### src/rtl/serial_frame_tx_if.sv
// serial_frame_tx_if: byte-in handshake and serial-out signals of the frame transmitter
interface serial_frame_tx_if;
  logic [7:0] dIn;
  logic       load;
  logic       ready;
  logic       sOut;
  logic       done;
  modport master (output dIn, load, input ready, sOut, done);
  modport slave  (input dIn, load, output ready, sOut, done);
endinterface

### src/rtl/serial_frame_tx.sv
// serial_frame_tx: frames a byte as start, MSB-first data, optional even parity and stop bits
module serial_frame_tx #(
  parameter int CLKS_PER_BIT = 4,
  parameter bit PARITY_EN    = 1'b1
) (
  input logic              clk,
  input logic              rst,
  serial_frame_tx_if.slave bus
);
  typedef enum logic [2:0] {IDLE, START, DATA, PARITY, STOP} state_t;
  localparam logic [7:0] RELOAD = 8'(CLKS_PER_BIT - 1);
  state_t     state_q, state_d;
  logic [7:0] cnt_q, cnt_d, sr_q, sr_d;
  logic [2:0] bit_q, bit_d;
  logic       sout_q, sout_d, ready_q, ready_d, done_q, done_d;
  logic       tick;
  always_comb begin
    tick    = cnt_q == '0;
    state_d = state_q;
    cnt_d   = tick ? RELOAD : cnt_q - 8'd1;
    bit_d   = bit_q;
    sr_d    = sr_q;
    sout_d  = sout_q;
    case (state_q)
      IDLE: begin
        cnt_d = bus.load ? RELOAD : cnt_q;
        if (bus.load) begin
          state_d = START;
          sr_d    = bus.dIn;
          sout_d  = 1'b0;
        end
      end
      START: if (tick) begin
        state_d = DATA;
        bit_d   = 3'd7;
        sout_d  = sr_q[7];
      end
      DATA: if (tick) begin
        bit_d = bit_q - 3'd1;
        // the next bit's value is loaded into the flop one boundary ahead
        if (bit_q == 3'd0) begin
          state_d = PARITY_EN ? PARITY : STOP;
          sout_d  = PARITY_EN ? ^sr_q : 1'b1;
        end else
          sout_d = sr_q[bit_q - 3'd1];
      end
      PARITY: if (tick) begin
        state_d = STOP;
        sout_d  = 1'b1;
      end
      STOP: if (tick) begin
        state_d = IDLE;
        sout_d  = 1'b1;
      end
      default: state_d = IDLE;
    endcase
    ready_d = state_d == IDLE;
    done_d  = state_d == STOP && cnt_d == '0;
  end
  always_ff @(posedge clk or negedge rst) begin
    if (!rst) begin
      state_q <= IDLE;
      cnt_q   <= '0;
      bit_q   <= '0;
      sr_q    <= '0;
      sout_q  <= 1'b1;
      ready_q <= 1'b1;
      done_q  <= 1'b0;
    end else begin
      state_q <= state_d;
      cnt_q   <= cnt_d;
      bit_q   <= bit_d;
      sr_q    <= sr_d;
      sout_q  <= sout_d;
      ready_q <= ready_d;
      done_q  <= done_d;
    end
  end
  assign bus.sOut  = sout_q;
  assign bus.ready = ready_q;
  assign bus.done  = done_q;
endmodule

### src/flat_wrapper.sv
// flat-port wrapper written by rule: the top's interface ports become plain ports
module serial_frame_tx_flat 
#(
  parameter int CLKS_PER_BIT = 4,
  parameter bit PARITY_EN    = 1'b1
)
  (clk, rst, bus_dIn, bus_load, bus_ready, bus_sOut, bus_done);
  serial_frame_tx_if bus_i ();
  input logic clk;
  input logic rst;
  input wire logic [$bits(bus_i.dIn)-1:0] bus_dIn;
  input wire logic [$bits(bus_i.load)-1:0] bus_load;
  output wire logic [$bits(bus_i.ready)-1:0] bus_ready;
  output wire logic [$bits(bus_i.sOut)-1:0] bus_sOut;
  output wire logic [$bits(bus_i.done)-1:0] bus_done;
  assign bus_i.dIn = bus_dIn;
  assign bus_i.load = bus_load;
  assign bus_ready = bus_i.ready;
  assign bus_sOut = bus_i.sOut;
  assign bus_done = bus_i.done;
  serial_frame_tx #(.CLKS_PER_BIT(CLKS_PER_BIT), .PARITY_EN(PARITY_EN)) u_core (.clk(clk), .rst(rst), .bus(bus_i));
endmodule
### config.mk
export PLATFORM = asap7
export DESIGN_NAME = serial_frame_tx_flat
export DESIGN_NICKNAME = d
export VERILOG_FILES = /design/src/rtl/serial_frame_tx_if.sv /design/src/rtl/serial_frame_tx.sv /design/src/flat_wrapper.sv
export SDC_FILE = /design/constraint.sdc
export NUM_CORES = 1
export LEC_CHECK = 0
export BUFFER_PORTS_ARGS = -buffer_cell BUFx2_ASAP7_75t_R
export CAP_MARGIN = 25
export CORE_MARGIN = 1
export CORE_UTILIZATION = 35
export CORNER = BC
export DETAILED_ROUTE_END_ITERATION = 8
export GPL_TIMING_DRIVEN = 0
export PLACE_DENSITY_LB_ADDON = 0.12
export SLEW_MARGIN = 25
export SYNTH_ARGS = -nofsm -noshare
export SYNTH_HDL_FRONTEND = slang
export SYNTH_SLANG_ARGS = --single-unit
### constraint.sdc
# times in ps, capacitances in fF
create_clock -name clk -period 217 [get_ports clk]
set_clock_uncertainty 5 [all_clocks]
set_input_delay 10.85 -clock clk [delete_from_list [all_inputs] [get_ports clk]]
set_output_delay 10.85 -clock clk [all_outputs]
set_load 0.5 [all_outputs]
### asap7_excerpts/config.mk
# From asap7/config.mk (excerpt)
# The design's config.mk overrides what is set with ?=.
export DONT_USE_CELLS          = *x1p*_ASAP7* *xp*_ASAP7*
export DONT_USE_CELLS          += SDF* ICG*
export PLACE_DENSITY ?= 0.60
export MIN_ROUTING_LAYER       ?= M2
export MIN_CLK_ROUTING_LAYER   ?= M4
export MAX_ROUTING_LAYER       ?= M7
### asap7_excerpts/tech.lef
# From asap7/lef/asap7_tech_1x_201209.lef (excerpt)
LAYER M2
  TYPE ROUTING ;
  DIRECTION HORIZONTAL ;
  WIDTH 0.018 ;
  PITCH 0.045 0.036 ;
END M2
LAYER M3
  TYPE ROUTING ;
  DIRECTION VERTICAL ;
  PITCH 0.036 ;
  WIDTH 0.018 ;
END M3
LAYER M4
  TYPE ROUTING ;
  DIRECTION HORIZONTAL ;
  PITCH 0.048 ;
  WIDTH 0.024 ;
END M4
LAYER M5
  TYPE ROUTING ;
  DIRECTION VERTICAL ;
  PITCH 0.048 ;
  WIDTH 0.024 ;
END M5
LAYER M6
  TYPE ROUTING ;
  DIRECTION HORIZONTAL ;
  PITCH 0.064 ;
  WIDTH 0.032 ;
END M6
LAYER M7
  TYPE ROUTING ;
  DIRECTION VERTICAL ;
  PITCH 0.064 ;
  WIDTH 0.032 ;
  TYPE ROUTING ;
  DIRECTION VERTICAL ;
END M7
# From asap7/lef/asap7sc7p5t_28_R_1x_220121a.lef (excerpt)
SITE asap7sc7p5t
  CLASS CORE ;
  SIZE 0.054 BY 0.270 ;
END asap7sc7p5t
### asap7_excerpts/setRC.tcl
# From asap7/setRC.tcl (excerpt)
# kohm/um and fF/um, for estimates until the routed wires are extracted.
set_layer_rc -layer M2 -resistance 4.62311E-02 -capacitance 1.84542E-01
set_layer_rc -layer M3 -resistance 3.63251E-02 -capacitance 1.53955E-01
set_layer_rc -layer M4 -resistance 2.03083E-02 -capacitance 1.89434E-01
set_layer_rc -layer M5 -resistance 1.93005E-02 -capacitance 1.71593E-01
set_layer_rc -layer M6 -resistance 1.18619E-02 -capacitance 1.76146E-01
set_layer_rc -layer M7 -resistance 1.25311E-02 -capacitance 1.47030E-01
set_wire_rc -signal -resistance 3.23151E-02 -capacitance 1.73323E-01
set_wire_rc -clock -resistance 5.13971E-02 -capacitance 1.44549E-01
### asap7_excerpts/cells.lib
/* Parts of the Liberty data used for synthesis and timing (excerpt, values as in the source).
   Cells: for some kinds of gate, the type with the most total area after synthesis of the first
   run. Some cells of the worst setup path after layout of the first run are included. Delay tables
   are given for some arcs of that path, cut to the rows and columns near its slews and loads. Of an
   arc's conditions, only those that set its delay on the path are kept. All files have the units
   and conditions of the first. Other cells, attributes and tables are omitted. */
/* asap7/lib/NLDM/asap7sc7p5t_AO_RVT_FF_nldm_211120.lib.gz */
library (asap7sc7p5t_AO_RVT_FF_nldm_211120) {
  delay_model : table_lookup;
  capacitive_load_unit (1,ff);
  leakage_power_unit : "1pW";
  time_unit : "1ps";
  voltage_unit : "1V";
  nom_temperature : 0;
  nom_voltage : 0.77;
  operating_conditions (PVT_0P77V_0C) {
    process : 1;
    temperature : 0;
    voltage : 0.77;
  }
  lu_table_template (delay_template_7x7_x1) {
    variable_1 : input_net_transition;
    variable_2 : total_output_net_capacitance;
  }
  cell (AO21x1_ASAP7_75t_R) {
    area : 0.08748;
    leakage_power () {
      value : 82.0151;
    }
    pin (Y) {
      direction : output;
      function : "(A1 * A2) + (B)";
      max_capacitance : 46.08;
    }
    pin (A1) {
      direction : input;
      capacitance : 0.620008;
      rise_capacitance : 0.620008;
      fall_capacitance : 0.611597;
    }
    pin (A2) {
      direction : input;
      capacitance : 0.634173;
      rise_capacitance : 0.634173;
      fall_capacitance : 0.634001;
    }
    pin (B) {
      direction : input;
      capacitance : 0.634463;
      rise_capacitance : 0.626818;
      fall_capacitance : 0.634463;
    }
  }
  cell (AO221x1_ASAP7_75t_R) {
    area : 0.1458;
    pin (Y) {
      direction : output;
      function : "(A1 * A2) + (B1 * B2) + (C)";
      max_capacitance : 46.08;
      timing () {
        related_pin : "B2";
        timing_sense : positive_unate;
        timing_type : combinational;
        when : "(A1 * !A2 * B1 * !C)";
        cell_rise (delay_template_7x7_x1) {
          index_1 ("20, 40, 80");
          index_2 ("1.44, 2.88, 5.76");
          values ( \
            "21.9975, 26.491, 34.4556", \
            "24.713, 29.2589, 37.3581", \
            "28.8105, 33.4488, 41.6096" \
          );
        }
      }
    }
    pin (A1) {
      direction : input;
      capacitance : 0.524398;
      rise_capacitance : 0.51688;
      fall_capacitance : 0.524398;
    }
    pin (A2) {
      direction : input;
      capacitance : 0.490212;
      rise_capacitance : 0.487368;
      fall_capacitance : 0.490212;
    }
    pin (B1) {
      direction : input;
      capacitance : 0.570435;
      rise_capacitance : 0.570421;
      fall_capacitance : 0.570435;
    }
    pin (B2) {
      direction : input;
      capacitance : 0.537586;
      rise_capacitance : 0.537586;
      fall_capacitance : 0.532511;
    }
    pin (C) {
      direction : input;
      capacitance : 0.534412;
      rise_capacitance : 0.526688;
      fall_capacitance : 0.534412;
    }
  }
}
/* asap7/lib/NLDM/asap7sc7p5t_SIMPLE_RVT_FF_nldm_211120.lib.gz */
library (asap7sc7p5t_SIMPLE_RVT_FF_nldm_250407) {
  lu_table_template (delay_template_7x7) {
    variable_1 : input_net_transition;
    variable_2 : total_output_net_capacitance;
  }
  cell (AND2x2_ASAP7_75t_R) {
    area : 0.08748;
    cell_leakage_power : 91.3895;
    leakage_power () {
      value : 91.3895;
    }
    pin (Y) {
      direction : output;
      function : "(A * B)";
      max_capacitance : 92.16;
    }
    pin (A) {
      direction : input;
      capacitance : 0.565527;
      rise_capacitance : 0.565527;
      fall_capacitance : 0.554236;
    }
    pin (B) {
      direction : input;
      capacitance : 0.577011;
      rise_capacitance : 0.576139;
      fall_capacitance : 0.577011;
    }
  }
  cell (AND3x1_ASAP7_75t_R) {
    area : 0.08748;
    pin (Y) {
      direction : output;
      function : "(A * B * C)";
      max_capacitance : 46.08;
      timing () {
        related_pin : "C";
        timing_sense : positive_unate;
        timing_type : combinational;
        cell_rise (delay_template_7x7) {
          index_1 ("10, 20, 40, 80");
          index_2 ("0.72, 1.44, 2.88, 5.76, 11.52");
          values ( \
            "17.804, 20.4043, 24.8589, 32.8505, 48.1122", \
            "19.0026, 21.6116, 26.0782, 34.0846, 49.3432", \
            "20.7297, 23.4116, 27.9541, 36.0842, 51.4143", \
            "23.4045, 26.1564, 30.7353, 38.9204, 54.353" \
          );
        }
      }
    }
    pin (A) {
      direction : input;
      capacitance : 0.653322;
      rise_capacitance : 0.652422;
      fall_capacitance : 0.653322;
    }
    pin (B) {
      direction : input;
      capacitance : 0.612447;
      rise_capacitance : 0.612447;
      fall_capacitance : 0.601276;
    }
    pin (C) {
      direction : input;
      capacitance : 0.645417;
      rise_capacitance : 0.645417;
      fall_capacitance : 0.633478;
    }
  }
  cell (AND4x2_ASAP7_75t_R) {
    area : 0.11664;
    pin (Y) {
      direction : output;
      function : "(A * B * C * D)";
      max_capacitance : 92.16;
      timing () {
        related_pin : "C";
        timing_sense : positive_unate;
        timing_type : combinational;
        cell_rise (delay_template_7x7) {
          index_1 ("10, 20, 40");
          index_2 ("1.44, 2.88, 5.76");
          values ( \
            "26.7633, 30.035, 35.3594", \
            "28.2123, 31.4812, 36.802", \
            "30.7819, 34.1187, 39.4937" \
          );
        }
      }
    }
    pin (A) {
      direction : input;
      capacitance : 0.656848;
      rise_capacitance : 0.655768;
      fall_capacitance : 0.656848;
    }
    pin (B) {
      direction : input;
      capacitance : 0.613642;
      rise_capacitance : 0.613642;
      fall_capacitance : 0.602716;
    }
    pin (C) {
      direction : input;
      capacitance : 0.611367;
      rise_capacitance : 0.611367;
      fall_capacitance : 0.600087;
    }
    pin (D) {
      direction : input;
      capacitance : 0.629098;
      rise_capacitance : 0.629098;
      fall_capacitance : 0.616871;
    }
  }
  cell (AND5x2_ASAP7_75t_R) {
    area : 0.2916;
    pin (Y) {
      direction : output;
      function : "(A * B * C * D * E)";
      max_capacitance : 368.64;
      timing () {
        related_pin : "D";
        timing_sense : positive_unate;
        timing_type : combinational;
        cell_rise (delay_template_7x7) {
          index_1 ("20, 40");
          index_2 ("5.76, 11.52, 23.04");
          values ( \
            "38.3119, 47.3859, 63.571", \
            "40.7251, 49.857, 66.0272" \
          );
        }
      }
    }
    pin (A) {
      direction : input;
      capacitance : 1.08663;
      rise_capacitance : 1.08328;
      fall_capacitance : 1.08663;
    }
    pin (B) {
      direction : input;
      capacitance : 1.0386;
      rise_capacitance : 1.0386;
      fall_capacitance : 1.00759;
    }
    pin (C) {
      direction : input;
      capacitance : 1.07039;
      rise_capacitance : 1.07039;
      fall_capacitance : 1.03911;
    }
    pin (D) {
      direction : input;
      capacitance : 1.03709;
      rise_capacitance : 1.03709;
      fall_capacitance : 1.00225;
    }
    pin (E) {
      direction : input;
      capacitance : 1.02537;
      rise_capacitance : 1.02537;
      fall_capacitance : 0.990492;
    }
  }
  cell (XNOR2x2_ASAP7_75t_R) {
    area : 0.16038;
    cell_leakage_power : 154.365;
    leakage_power () {
      value : 154.365;
    }
    pin (Y) {
      direction : output;
      function : "(A * B) + (!A * !B)";
      max_capacitance : 92.16;
    }
    pin (A) {
      direction : input;
      capacitance : 1.08224;
      rise_capacitance : 1.07583;
      fall_capacitance : 1.08224;
    }
    pin (B) {
      direction : input;
      capacitance : 1.01434;
      rise_capacitance : 1.01434;
      fall_capacitance : 0.918217;
    }
  }
}
/* asap7/lib/NLDM/asap7sc7p5t_SEQ_RVT_FF_nldm_220123.lib */
library (asap7sc7p5t_SEQ_RVT_FF_nldm_220123) {
  lu_table_template (delay_template_7x7) {
    variable_1 : input_net_transition;
    variable_2 : total_output_net_capacitance;
  }
  cell (DFFASRHQNx1_ASAP7_75t_R) {
    area : 0.37908;
    leakage_power () {
      value : 190.671;
    }
    pin (QN) {
      direction : output;
      function : "IQN";
      max_capacitance : 46.08;
      timing () {
        related_pin : "CLK";
        timing_sense : non_unate;
        timing_type : rising_edge;
        cell_rise (delay_template_7x7) {
          index_1 ("10, 20, 40");
          index_2 ("1.44, 2.88, 5.76");
          values ( \
            "42.001, 47.8334, 57.5094", \
            "44.7092, 50.5411, 60.2201", \
            "48.6359, 54.4694, 64.1477" \
          );
        }
      }
    }
    pin (CLK) {
      direction : input;
      capacitance : 0.503152;
      rise_capacitance : 0.503152;
      fall_capacitance : 0.502958;
    }
    pin (D) {
      direction : input;
      capacitance : 0.623429;
      rise_capacitance : 0.623429;
      fall_capacitance : 0.620511;
    }
    pin (RESETN) {
      direction : input;
      capacitance : 0.802909;
      rise_capacitance : 0.802909;
      fall_capacitance : 0.800303;
    }
    pin (SETN) {
      direction : input;
      capacitance : 1.16446;
      rise_capacitance : 1.16211;
      fall_capacitance : 1.16446;
    }
    ff (IQN,IQNN) {
      clear : "!SETN";
      clocked_on : "CLK";
      next_state : "!D";
      preset : "!RESETN";
    }
  }
}
# Word-level counts from Yosys, hierarchy flattened
# Index checks and enable logic that the tools add are counted.
totals:
  elab_cells: 53
  inputBits: 11
  out_inout_bits: 3
  latch_bits: 0
  romBits: 0
  n_memories: 0
  mem_bits_rw: 0
  register_bits: 25
classes:
  n_eq_ne: 9
  div_mod_pow: 0
  addsub: 2
  bitwise_logic: 0
  multipliers: 0
  shifts: 0
  reduce_logical: 13
  muxes: 21
  n_lt_le_gt_ge: 1
op_table:
  columns: ["op", "count"]
  rows:
  - ["3-bit 2-to-1 mux", 8]
  - ["8-bit 2-to-1 mux", 3]
  - ["8-bit zero test", 2]
  - ["3-bit one-hot mux with 5 select lines", 1]
  - ["3-bit zero test", 3]
  - ["8-bit XOR reduction", 1]
  - ["8-bit by 1-bit subtractor with 8-bit output, second input constant", 1]
  - ["3-bit by 2-bit equality test with 1-bit output, second input constant", 2]
  - ["3-bit equality test, second input constant", 2]
  - ["1-bit 2-to-1 mux", 6]
  - ["2-bit by 1-bit != test with 1-bit output, second input constant", 3]
  - ["3-bit one-hot mux with 2 select lines", 1]
  - ["5-bit AND reduction", 1]
  - ["3-bit by 4-bit < comparator with 1-bit output, second input constant", 1]
  - ["1-bit one-hot mux with 4 select lines", 1]
  - ["4-bit nonzero test", 1]
  - ["1-bit binary-select mux with 3-bit select", 1]
  - ["3-bit by 1-bit equality test with 1-bit output, second input constant", 1]
  - ["3-bit AND reduction", 1]
  - ["3-bit by 1-bit subtractor with 3-bit output, second input constant", 1]
  - ["2-bit != test, second input constant", 1]
  - ["2-bit AND reduction", 1]
  - ["2-bit nonzero test", 1]
  - ["2-bit OR reduction", 1]
  - ["1-bit logical AND", 1]

# Longest topological paths before layout
# Gate-level depths: netlist of the first run.
depth:
  ltp_word: 6
  mapped_depth: 7
  depth_no_buf: 5

# Least setup slack after synthesis of the first run
# OpenSTA, ideal clock, no wires.
synth_path:
  kind: "register to register"
  startpoint: "reg u_core.cnt_q[0]"
  endpoint: "reg u_core.done_q (netlist: u_core.bus.done)"
  path_stages_with_launch: 6
  path_slack_ps: 10.4
  synth_period_minus_slack_ps: 206.6
  t_arrival_ps: 186.7
  setup_time_ps: 14.9
  required_time_ps: 197.1
  path_cell_list: "DFFASRHQNx1 AND5x2 AO32x2 OA22x2 AND4x1 AND4x2"
synth_via:
  elab_chain_cells: 5
synth_rtl:
  columns: ["item", "line", "text"]
  rows:
  - ["start: declaration", "serial_frame_tx.sv:13", "logic [7:0] cnt_q, cnt_d, sr_q, sr_d;"]
  - ["start signal: assignment", "serial_frame_tx.sv:71", "cnt_q <= cnt_d;"]
  - ["8-bit by 1-bit subtractor with 8-bit output / 8-bit zero test (equally long branches)", "serial_frame_tx.sv:20, serial_frame_tx.sv:18", null]
  - ["8-bit 2-to-1 mux, or another cell as far along", "serial_frame_tx.sv:20", "cnt_d = tick ? RELOAD : cnt_q - 8'd1;"]
  - ["8-bit 2-to-1 mux / 3-bit one-hot mux with 5 select lines (equally long branches)", "serial_frame_tx.sv:24", "case (state_q)"]
  - ["8-bit zero test / 3-bit equality test (equally long branches)", "serial_frame_tx.sv:58", "done_d = state_d == STOP && cnt_d == '0;"]
  - ["1-bit logical AND (*)", "serial_frame_tx.sv:58", null]
  - ["via u_core.done_d", "serial_frame_tx.sv:15", "logic sout_q, sout_d, ready_q, ready_d, done_q, done_d;"]
  - ["end signal: assignment", "serial_frame_tx.sv:76", "done_q <= done_d;"]
  - ["end: declaration", "serial_frame_tx.sv:15", null]
# Mark *: on every way through the listed nets, which the timed path passes. The rest lies on a longest branch.
# A chain may end at the register's enable or synchronous reset.

# Worst setup path in the final report of the first run
layout_path:
  startpoint: "reg u_core.cnt_q[4]"
  endpoint: "reg u_core.done_q (netlist: u_core.bus.done)"
# The elaborated chain is that of the path after synthesis.

# The excerpt's cells in the synthesized netlist of the first run
synth_cells_by_type:
  columns: ["lib_cell", "count", "total_area_um2"]
  rows:
  - ["DFFASRHQNx1", 25, 9.477]
  - ["AO21x1", 16, 1.400]
  - ["XNOR2x2", 8, 1.283]
  - ["AND2x2", 14, 1.225]
  - ["AND3x1", 9, 0.787]
  - ["AO221x1", 3, 0.437]
  - ["AND4x2", 3, 0.350]
  - ["AND5x2", 1, 0.292]
  - ["types not in the excerpt (22)", 83, 7.407]
  - ["total", 162, 22.657]

# Worst setup path after layout of the first run, arc by arc
# Extracted parasitics: loads include the wires, and delays are computed at the effective capacitance, not at the whole load.
layout_path_start:
  kind: "register to register"
  launch_clk_at_ps: 36.7
layout_path_arcs:
  columns: ["lib_cell", "arc", "edge_in_out", "wire_delay_in_ps", "input_transition_ps", "load_cap_fF", "cell_delay_ps", "t_out_ps"]
  rows:
  - ["DFFASRHQNx1", "CLK to QN", "rise to rise", 0.0, 31.2, 3.02, 53.1, 89.9]
  - ["AND5x2", "D to Y", "rise to rise", 0.2, 28.5, 7.80, 41.9, 132.0]
  - ["AND3x1", "C to Y", "rise to rise", 1.5, 32.9, 4.82, 32.5, 166.0]
  - ["AO221x1", "B2 to Y", "rise to rise", 0.2, 34.0, 1.52, 24.1, 190.3]
  - ["AND3x1", "C to Y", "rise to rise", 0.1, 14.4, 0.90, 19.0, 209.4]
  - ["AND4x2", "C to Y", "rise to rise", 0.1, 10.1, 0.92, 25.6, 235.1]
layout_capture:
  t_arrival_ps: 235.1
  required_time_ps: 238.7
  path_slack_ps: 3.6

==> run metrics, run 1 <==
Placer Congestion around 0.54; H-tree depth 1; Hold Path Class input port to flop; Root Driver BUFx2; Total GRT Usage 0.0558; IO Pins 14; CP max FO 9; Sequential Power Share 0.285; P_int a little under 700 uW; final period utilization 0.984; Yosys cell types 30; Mapped Area roughly 23 um^2; DRC 0; number of diodes 0; setup TNS 0 ps; Yosys reg bits 25; RSZ-0062 raised after global routing false; Arr. time, crit path roughly 240 ps; grt ovf 0; reg2reg setup slack between 3 and 4 ps; Levels on crit path 5; nets@finish 248; CP peak stage delay about 53 ps; Starting Density 0.362; DR vias approximately 1,700; DRT antenna net count 0; Worst slew margin 0.765; Final Max Tran Viols 0; main flop type after synthesis DFFASRHQNx1; largest net degree at the start of global routing 24; hold path depth 4; Num CTS Buffers 3; clk sinks 25; CTS clk-pin slew, worst paths around 32 ps; CTS tree done; Clk Latency, worst-skew pair 37 ps; Port Buffers 13; Layout area overhead 29.0%; chip height around 10 um; Die ar. just over 100 um^2; Detailed Route WL ~430 um; Final Hold Vio Count 0; Clock Path Buffers 2; Seq/Total Area, Yosys 0.418; Tot Pwr roughly 1100 uW; Post-synth top cells DFFASRHQNx1, INVx1, AO21x1, AND2x2; post-synthesis area per instance 0.140 um^2; Max Clk Rate ~4.7 GHz; # rows 29; fraction of layout cells with a size suffix above 1 0.424; worst path bufs/invs 0; setup violators final 0; post-detail-place hpwl 296 um; Critical Path Sink Type flop; clock share of power 0.070; Slew @ Worst Pin 75.3 ps; CP Cell Sequence AND5x2 > AND3x1 > AO221x1 > AND3x1 > AND4x2; outcome finished clean; DIE WIDTH roughly 10 um; Tmin final between 200 and 250 ps; top cell family by delay on the critical path simple AND/OR/NAND/NOR gates; Logic pwr share 0.645; Syn Inst Count ~160; Yosys top cell area share 0.418; first-pass GRT wire length 719 um; Psw ~430 uW; WS Path Type flop to flop; Critical Path Start Type flop; Initial DRC Count 17; R2R cell count 5; vias per cell roughly 5.7; ys async rst share 1.00; Peak VDD IR ~0.0062 V; leak pwr between 0.015 and 0.02 uW; yosys warns 1; Top cell by count, worst path AND3x1; routed length per instance ~1.5 um; CP max stage cell DFFASRHQNx1; switch share 0.380; Synth area leader DFFASRHQNx1; vias in the first global route 1,542; max_cap viols 0; count leader, synth DFFASRHQNx1; drt pass-1 iters 3; top cells by area, synth DFFASRHQNx1, AO21x1, XNOR2x2; Pwr per Cell Area around 38,000 mW/mm^2; core box area between 60 and 70 um^2; worst path required time between 200 and 250 ps
worst register-to-register path, stage by stage, from the launching register on:
cell and delay (ps):
DFFASRHQNx1 53, AND5x2 42, AND3x1 34, AO221x1 24, AND3x1 19, AND4x2 26
metrics by stage:
stage	hold slack [ps]	area, um^2	util	worst slack [ps]	cells
after detailed placement	20.8	26.3	0.421	-1.40	257
after global placement	20.7	26.3	0.421	-1.66	257
after CTS	0.207	28.8	0.461	0.538	290
final	1.11	29.2	0.467	3.55	294
after floorplan	-19.9	23.7	-	10.4	186
after global routing	0.0203	29.2	0.467	0.232	294
registers in the layout (all words and copies together) (netlist names):
signal            cells
u_core.cnt_q          8
u_core.bus.sOut       1
u_core.state_q        3
u_core.bus.ready      1
u_core.bus.done       1
u_core.sr_q           8
u_core.bit_q          3
layer usage:
metal / track usage / routed length (um) / vias to the layer above
M1: - / - / 674
M2: 0.134 / 181 / 928
M3: 0.108 / 215 / 55
M4: 0.0135 / 24 / 12
M6: 0 / 0 / 0
M7: 0 / 0 / -
M5: 0.0162 / 10 / 0
final timing paths:
check | start | end
min reg2reg | u_core.bus.sOut | u_core.bus.sOut
min | bus_dIn[5] | u_core.sr_q[5]
max reg2reg | u_core.cnt_q[4] | u_core.bus.done
max in group asynchronous | rst | u_core.cnt_q[6]
min in group asynchronous | rst | u_core.bus.ready
max | u_core.cnt_q[4] | u_core.bus.done
area by class of cell:
class | count | area [um^2]
Tap cell | 58 | 1.69
Sequential cell | 25 | 9.48
Clock buffer | 4 | 0.292
Buffer | 7 | 0.539
Fill cell | 340 | 33.3
Tie cell | 25 | 1.09
Multi-Input combinational cell | 109 | 11.8
Timing Repair Buffer | 46 | 3.43
Inverter | 20 | 0.875
power by group through the flow:
| stage | Sequential, uW | Combinational, uW | Clock (uW) |
|---|---|---|---|
| 3_3_place_gp | 340 | 657 | 0 |
| 6_report | 320 | 723 | 78.2 |
| 3_5_place_dp | 341 | 661 | 0 |
| 5_1_grt | 326 | 755 | 84.1 |
| 4_1_cts | 320 | 716 | 80.3 |
| 2_1_floorplan | 331 | 605 | 0 |
logic make-up after synthesis:
| logic type | Yosys count | synth area share |
|---|---|---|
| AND/OR/NAND/NOR | 59 | 0.252 |
| AO/OA/AOI/OAI | 39 | 0.188 |
| buffers and inverters | 27 | 0.0624 |
| flip-flops | 25 | 0.418 |
| XOR/XNOR | 11 | 0.0779 |
| other | 1 | 0.00193 |
layout by cell type, fill, tap and decap left out, drive strengths merged:
master,instances
AND4,7
NAND2,7
INV,20
OR3,9
AO21,16
AND2,14
NAND3,2
OA21,7
OA211,2
OAI21,3
XOR2,3
AO22,1
TIEHI,25
OA22,1
AOI211,1
NOR2,9
XNOR2,8
AO32,1
AND3,9
AND5,2
OAI22,1
DFFASRHQN,25
BUF,57
AO221,3
AOI22,1
AOI21,2
timing repair:
| action | CTS | global route |
|---|---|---|
| gates resized for setup | 0 | 2 |
| setup buffers | 5 | 0 |
| pin swaps | 0 | 0 |
| setup endpoints to repair | 1 | 1 |
| hold buffers | 24 | 4 |
| endpoints found under the hold margin | 34 | 4 |
Power figures use the tool's default switching activity.
==> run 2: changes to the inputs <==
ABC_AREA = 1   (was unset)
SKIP_LAST_GASP = 1   (was unset)
==> run metrics, run 2 <==
Post-Layout Cell Count 314; Post-synth top cells NOR2x1, DFFASRHQNx1, INVx1, AO21x1, NAND2x1; number of diodes 0; top cells by area, synth DFFASRHQNx1, NOR2x1, XOR2x2; worst path required time ~240 ps; main flop type after synthesis DFFASRHQNx1; M2 WL roughly 200 um; worst setup margin around 9.3 ps; Yosys top cell area share 0.384; nets@finish 266; most frequent cells in the layout BUFx2, NOR2x1, DFFASRHQNx1, TIEHIx1, INVx1; outcome finished clean; RSZ-0062 raised after global routing false; largest net degree at the start of global routing 24; Port Buffers 12; DRT antenna net count 0; fillers between 300 and 400; CP Launch Point u_core.cnt_q[3]; M4 WL post-DR between 20 and 25 um; Setup Slack @ Placement approximately 4.2 ps; core box area 67.4 um^2; Inst Count DP 273; IO Pins 14; final period utilization 0.957; Arr. time, crit path roughly 230 ps; Max Clk Rate 4.82 GHz; Yosys cell types 25; Final Max Tran Viols 0; Critical Path Sink Type flop; CP peak stage delay slightly below 60 ps; count leader, synth NOR2x1; cell area after layout around 31 um^2; post-placement cell area between 20 and 30 um^2; Mapped Area ~25 um^2; Layout area overhead 27.5%; Num CTS Buffers 3; post-synthesis area per instance around 0.14 um^2; most common cell after layout, fill and taps aside BUFx2; reg2reg start u_core.cnt_q[3]; post-detail-place hpwl ~310 um; H-tree depth 1; CP max stage cell DFFASRHQNx1; Final Hold Vio Count 0; Peak VDD IR 0.00256 V; register area between 9 and 10 um^2; yosys warns 1; setup TNS 0 ps; Die ar. 108 um^2; ys async rst share 1.00; CP max FO 7; first-pass GRT wire length between 700 and 800 um; Initial DRC Count 29; vias in the first global route approximately 1,600; M3 routed WL between 200 and 250 um; CTS clk-pin slew, worst paths ~33 ps; DRC 0; DIE WIDTH 10.4 um; Seq/Total Area, Yosys 0.384; chip height between 10 and 15 um; Syn Inst Count roughly 180; Regs by FF count u_core.cnt_q: 8 flops, u_core.sr_q: 8 flops; setup violators final 0; Synth area leader DFFASRHQNx1; vias per cell approximately 5.3; fraction of layout cells with a size suffix above 1 0.366; area of the multi-input gates roughly 14 um^2; DR vias between 1,500 and 2,000; Hold Path Class input port to async pin; CP Cell Sequence NAND2x2 > NOR2x2 > NAND2x2 > INVx4 > NAND2x1 > NAND2x2 > NOR2x2 > NAND3x1 > NOR2x2; Starting Density 0.366; # rows 30; Root Driver BUFx2; Yosys reg bits 25; Detailed Route WL 428 um; leak pwr 0.0175 uW; routed length per instance approximately 1.4 um; CTS tree done; Critical Path Start Type flop; Placer Congestion approximately 0.53; Tmin final between 200 and 250 ps; Slew @ Worst Pin 79.6 ps; Clock Path Buffers 2; clk sinks 25; Worst slew margin 0.751; WS Path Type flop to flop; grt ovf 0; max_cap viols 0; drt pass-1 iters 3; Tot Pwr approximately 260 uW; Total GRT Usage 0.0505; Pwr per Cell Area approximately 8300 mW/mm^2; Clk Latency, worst-skew pair between 30 and 40 ps
## run 2: cell count changes after synthesis, moves of 5 or more
cell	before	now
NOR2x2	0	7
OR3x1	8	0
AOI21x1	2	9
NAND2x1	7	16
NOR2x1	9	26
NAND2x2	0	5
XNOR2x2	8	0
OAI21x1	3	8
XOR2x2	3	9
AND2x2	14	6
## run 2: through the flow
stage / hold slack [ps] / utilization
CTS: 0.208 / 0.457
detailed placement: 20.7 / 0.421
finish: 3.13 / 0.467
global placement: 20.5 / 0.421
floorplan: -19.9 / -
global route: 3.24 / 0.467
## run 2: repair_timing
action / CTS / global route
hold buffers: 28 / 2
pin swaps: 0 / 0
endpoints found under the setup margin: 1 / 8
setup buffers: 1 / 6
hold endpoints to repair: 38 / 2
gates resized for setup: 0 / 1
## run 2: critical path, delay by kind of cell, from the launching register on
| kind | cells | cell delay, ps |
|---|---|---|
| simple gates | 8 | 119 |
| flops | 1 | 59 |
| buf+inv | 1 | 11 |
## run 2: routing by layer
metal  up-vias  share of wire  global-route usage
M3          44           0.47              0.0943
M5           0          0.014              0.0131
M7           -              0                   0
M4           6          0.054              0.0140
M2         938           0.46               0.125
M1         690              -                   -
M6           0              0                   0
## run 2: logic make-up after synthesis
family	count (synthesis)	synth area share
flip-flops	25	0.384
AO/OA/AOI/OAI	39	0.167
buffers and inverters	26	0.0567
other	1	0.00177
AND/OR/NAND/NOR	77	0.332
XOR/XNOR	9	0.0585
## run 2: final timing paths
| kind | end | slack (ps) | cells after the start |
|---|---|---|---|
| max | u_core.bus.done | 9 | 9 |
| min | u_core.bus.ready | 3 | 5 |
| max reg2reg | u_core.bus.done | 9 | 9 |
| min reg2reg | u_core.bus.sOut | 45 | 2 |
| max in group asynchronous | u_core.sr_q[4] | 165 | 5 |
| min in group clk | u_core.cnt_q[2] | 5 | 4 |
## run 2: final cells by class
cell class,count,area share
Clock buffer,4,0.00927
Tie cell,25,0.0348
Timing Repair Buffer,49,0.117
Multi-Input combinational cell,125,0.438
Inverter,22,0.0325
Buffer,4,0.0121
Tap cell,60,0.0556
Sequential cell,25,0.301
## run 2: where the power goes
group	switching, uW	internal (uW)
combinational	19.3	31.6
sequential	4.77	125
clock	55.4	24.9
total	79.5	181
==> run 3: changes to the inputs <==
--- a/config.mk
+++ b/config.mk
@@ -8,3 +8,3 @@
 export ABC_AREA = 1
-export BUFFER_PORTS_ARGS = -buffer_cell BUFx2_ASAP7_75t_R
+export BUFFER_PORTS_ARGS = -buffer_cell BUFx4_ASAP7_75t_R
 export CAP_MARGIN = 25
@@ -15,3 +15,3 @@
 export GPL_TIMING_DRIVEN = 0
-export PLACE_DENSITY_LB_ADDON = 0.12
+export PLACE_DENSITY_LB_ADDON = 0.3
 export SKIP_LAST_GASP = 1
==> constraint.sdc (replaced) <==
# times in ps, capacitances in fF
create_clock -name clk -period 217 [get_ports clk]
set_clock_uncertainty 5 [all_clocks]
set_input_delay 65.1 -clock clk [delete_from_list [all_inputs] [get_ports clk]]
set_output_delay 65.1 -clock clk [all_outputs]
set_load 0.5 [all_outputs]
==> run metrics, run 3 (synthesis gave the netlist of run 2 again) <==
outcome finished clean; most common cell after layout, fill and taps aside NOR2x1; WS Path Type flop to flop; Hold Path Class input port to async pin; R2R cell count 9; vias in the first global route around 1,400; Clock Path Buffers 2; Arr. time, crit path 241 ps; H-tree depth 1; first-pass GRT wire length 636 um; IO Pins 14; CP max FO 5; worst path required time 250 ps; Critical Path Sink Type flop; Final Max Tran Viols 0; nets@finish between 200 and 250; Placer Congestion a little under 0.5; CTS tree done; reg2reg start u_core.cnt_q[0]; Port Buffers 12; fraction of layout cells with a size suffix above 1 0.275; Post-CTS Hold Buffers 0; final period utilization 0.961; Initial DRC Count 19; Setup Slack @ Placement 4.69 ps; largest net degree at the start of global routing 26; max_cap viols 0; drt pass-1 iters 2; Inst Count DP 273; setup violators final 0; Root Driver BUFx2; Slew @ Worst Pin approximately 60 ps; Layout area overhead 20.5%; DRT antenna net count 0; Psw 74.6 uW; Regs by FF count u_core.cnt_q: 8 flops, u_core.sr_q: 8 flops; Clk Latency, worst-skew pair ~38 ps; worst setup margin between 8 and 9 ps; Tmin final 209 ps; fillers roughly 350; Pwr per Cell Area between 9000 and 10,000 mW/mm^2; RSZ-0062 raised after global routing false; Post-Layout Cell Count approximately 280; clk sinks 25; core box area slightly below 70 um^2; Worst slew margin 0.817; number of diodes 0; reg2reg setup slack about 8.4 ps; vias per cell 5.35; Final Hold Vio Count 0; Sequential Power Share 0.472; Max Clk Rate approximately 4.8 GHz; CTS clk-pin slew, worst paths between 30 and 40 ps; Critical Path Start Type flop; setup TNS 0 ps; Die ar. between 100 and 150 um^2; Logic pwr share 0.149; Num CTS Buffers 3; chip height approximately 10 um; post-detail-place hpwl about 290 um; most frequent cells in the layout NOR2x1, DFFASRHQNx1, TIEHIx1; Peak VDD IR around 0.0025 V; switch share 0.272; grt ovf 0; DRC 0; # rows 30; Detailed Route WL around 360 um; DR vias 1,509; FF-to-FF End u_core.bus.done; routed length per instance ~1.3 um; Total GRT Usage 0.0445; leak pwr 0.0169 uW; DIE WIDTH 10.4 um; Starting Density 0.366; clock share of power 0.379; P_int roughly 200 uW
==> run 3: metal layers <==
metal | routed length (um) | track usage | share of wire | vias up
M5 | 9 | 0.0158 | 0.025 | 0
M3 | 163 | 0.0807 | 0.45 | 37
M2 | 171 | 0.111 | 0.47 | 839
M7 | 0 | 0 | 0 | -
M4 | 19 | 0.00998 | 0.052 | 7
M6 | 0 | 0 | 0 | 0
M1 | - | - | - | 626
==> run 3: worst max-delay path by stage <==
stage,start,end,slack [ps],cells after the start
after floorplan,u_core.cnt_q[1],u_core.bus.done,18,9
after global placement,u_core.state_q[1],u_core.bus.done,5,7
after detailed placement,u_core.state_q[1],u_core.bus.done,5,7
after CTS,u_core.cnt_q[0],u_core.bit_q[2],1,8
after global routing,u_core.cnt_q[0],u_core.bus.done,4,9
final,u_core.cnt_q[0],u_core.bus.done,8,9
==> run 3: through the flow <==
| stage | power (uW) | utilization | hold WS (ps) | instance area (um^2) |
|---|---|---|---|---|
| CTS | 277 | 0.434 | 24.3 | 29.2 |
| detailed placement | 174 | 0.426 | 43.7 | 28.7 |
| global route | 283 | 0.441 | 23.1 | 29.7 |
| finish | 274 | 0.441 | 25.1 | 29.7 |
| floorplan | 163 | - | 34.3 | 25.7 |
| global placement | 174 | 0.426 | 43.7 | 28.7 |
==> run 3: cell type report <==
type | count | area [um^2] | share of cell area
multi-input cells | 125 | 13.8 | 0.463
tie cells | 25 | 1.09 | 0.0368
plain buffers | 4 | 0.379 | 0.0128
inverters | 22 | 1.02 | 0.0343
repair buffers | 17 | 1.78 | 0.0599
well taps | 60 | 1.75 | 0.0589
clock buffers | 4 | 0.452 | 0.0152
flip-flops and latches | 25 | 9.48 | 0.319
==> run 3: worst max-delay path, stage by stage, from the launching register on <==
cell         delay, ps
DFFASRHQNx1         61
NAND2x2             27
NOR2x2              16
NAND2x2             21
BUFx6f              18
NOR2x2               7
AOI21x1             15
NOR2x2              11
NAND3x1             15
NOR2x2              10
==> run 3: power by group through the flow <==
stage	Combinational, uW	Sequential [uW]	Clock (uW)
2_1_floorplan	30.6	133	0
3_3_place_gp	40.7	133	0
3_5_place_dp	41.0	133	0
4_1_cts	41.1	129	107
5_1_grt	42.9	130	110
6_report	41.0	129	104
==> run 3: timing repair <==
| item | 4_1_cts | 5_1_grt |
|---|---|---|
| endpoints found under the setup margin | 1 | 5 |
| hold endpoints to repair | 0 | 0 |
| pin swaps | 0 | 2 |
| resized for setup | 0 | 1 |
| setup buffers | 1 | 4 |
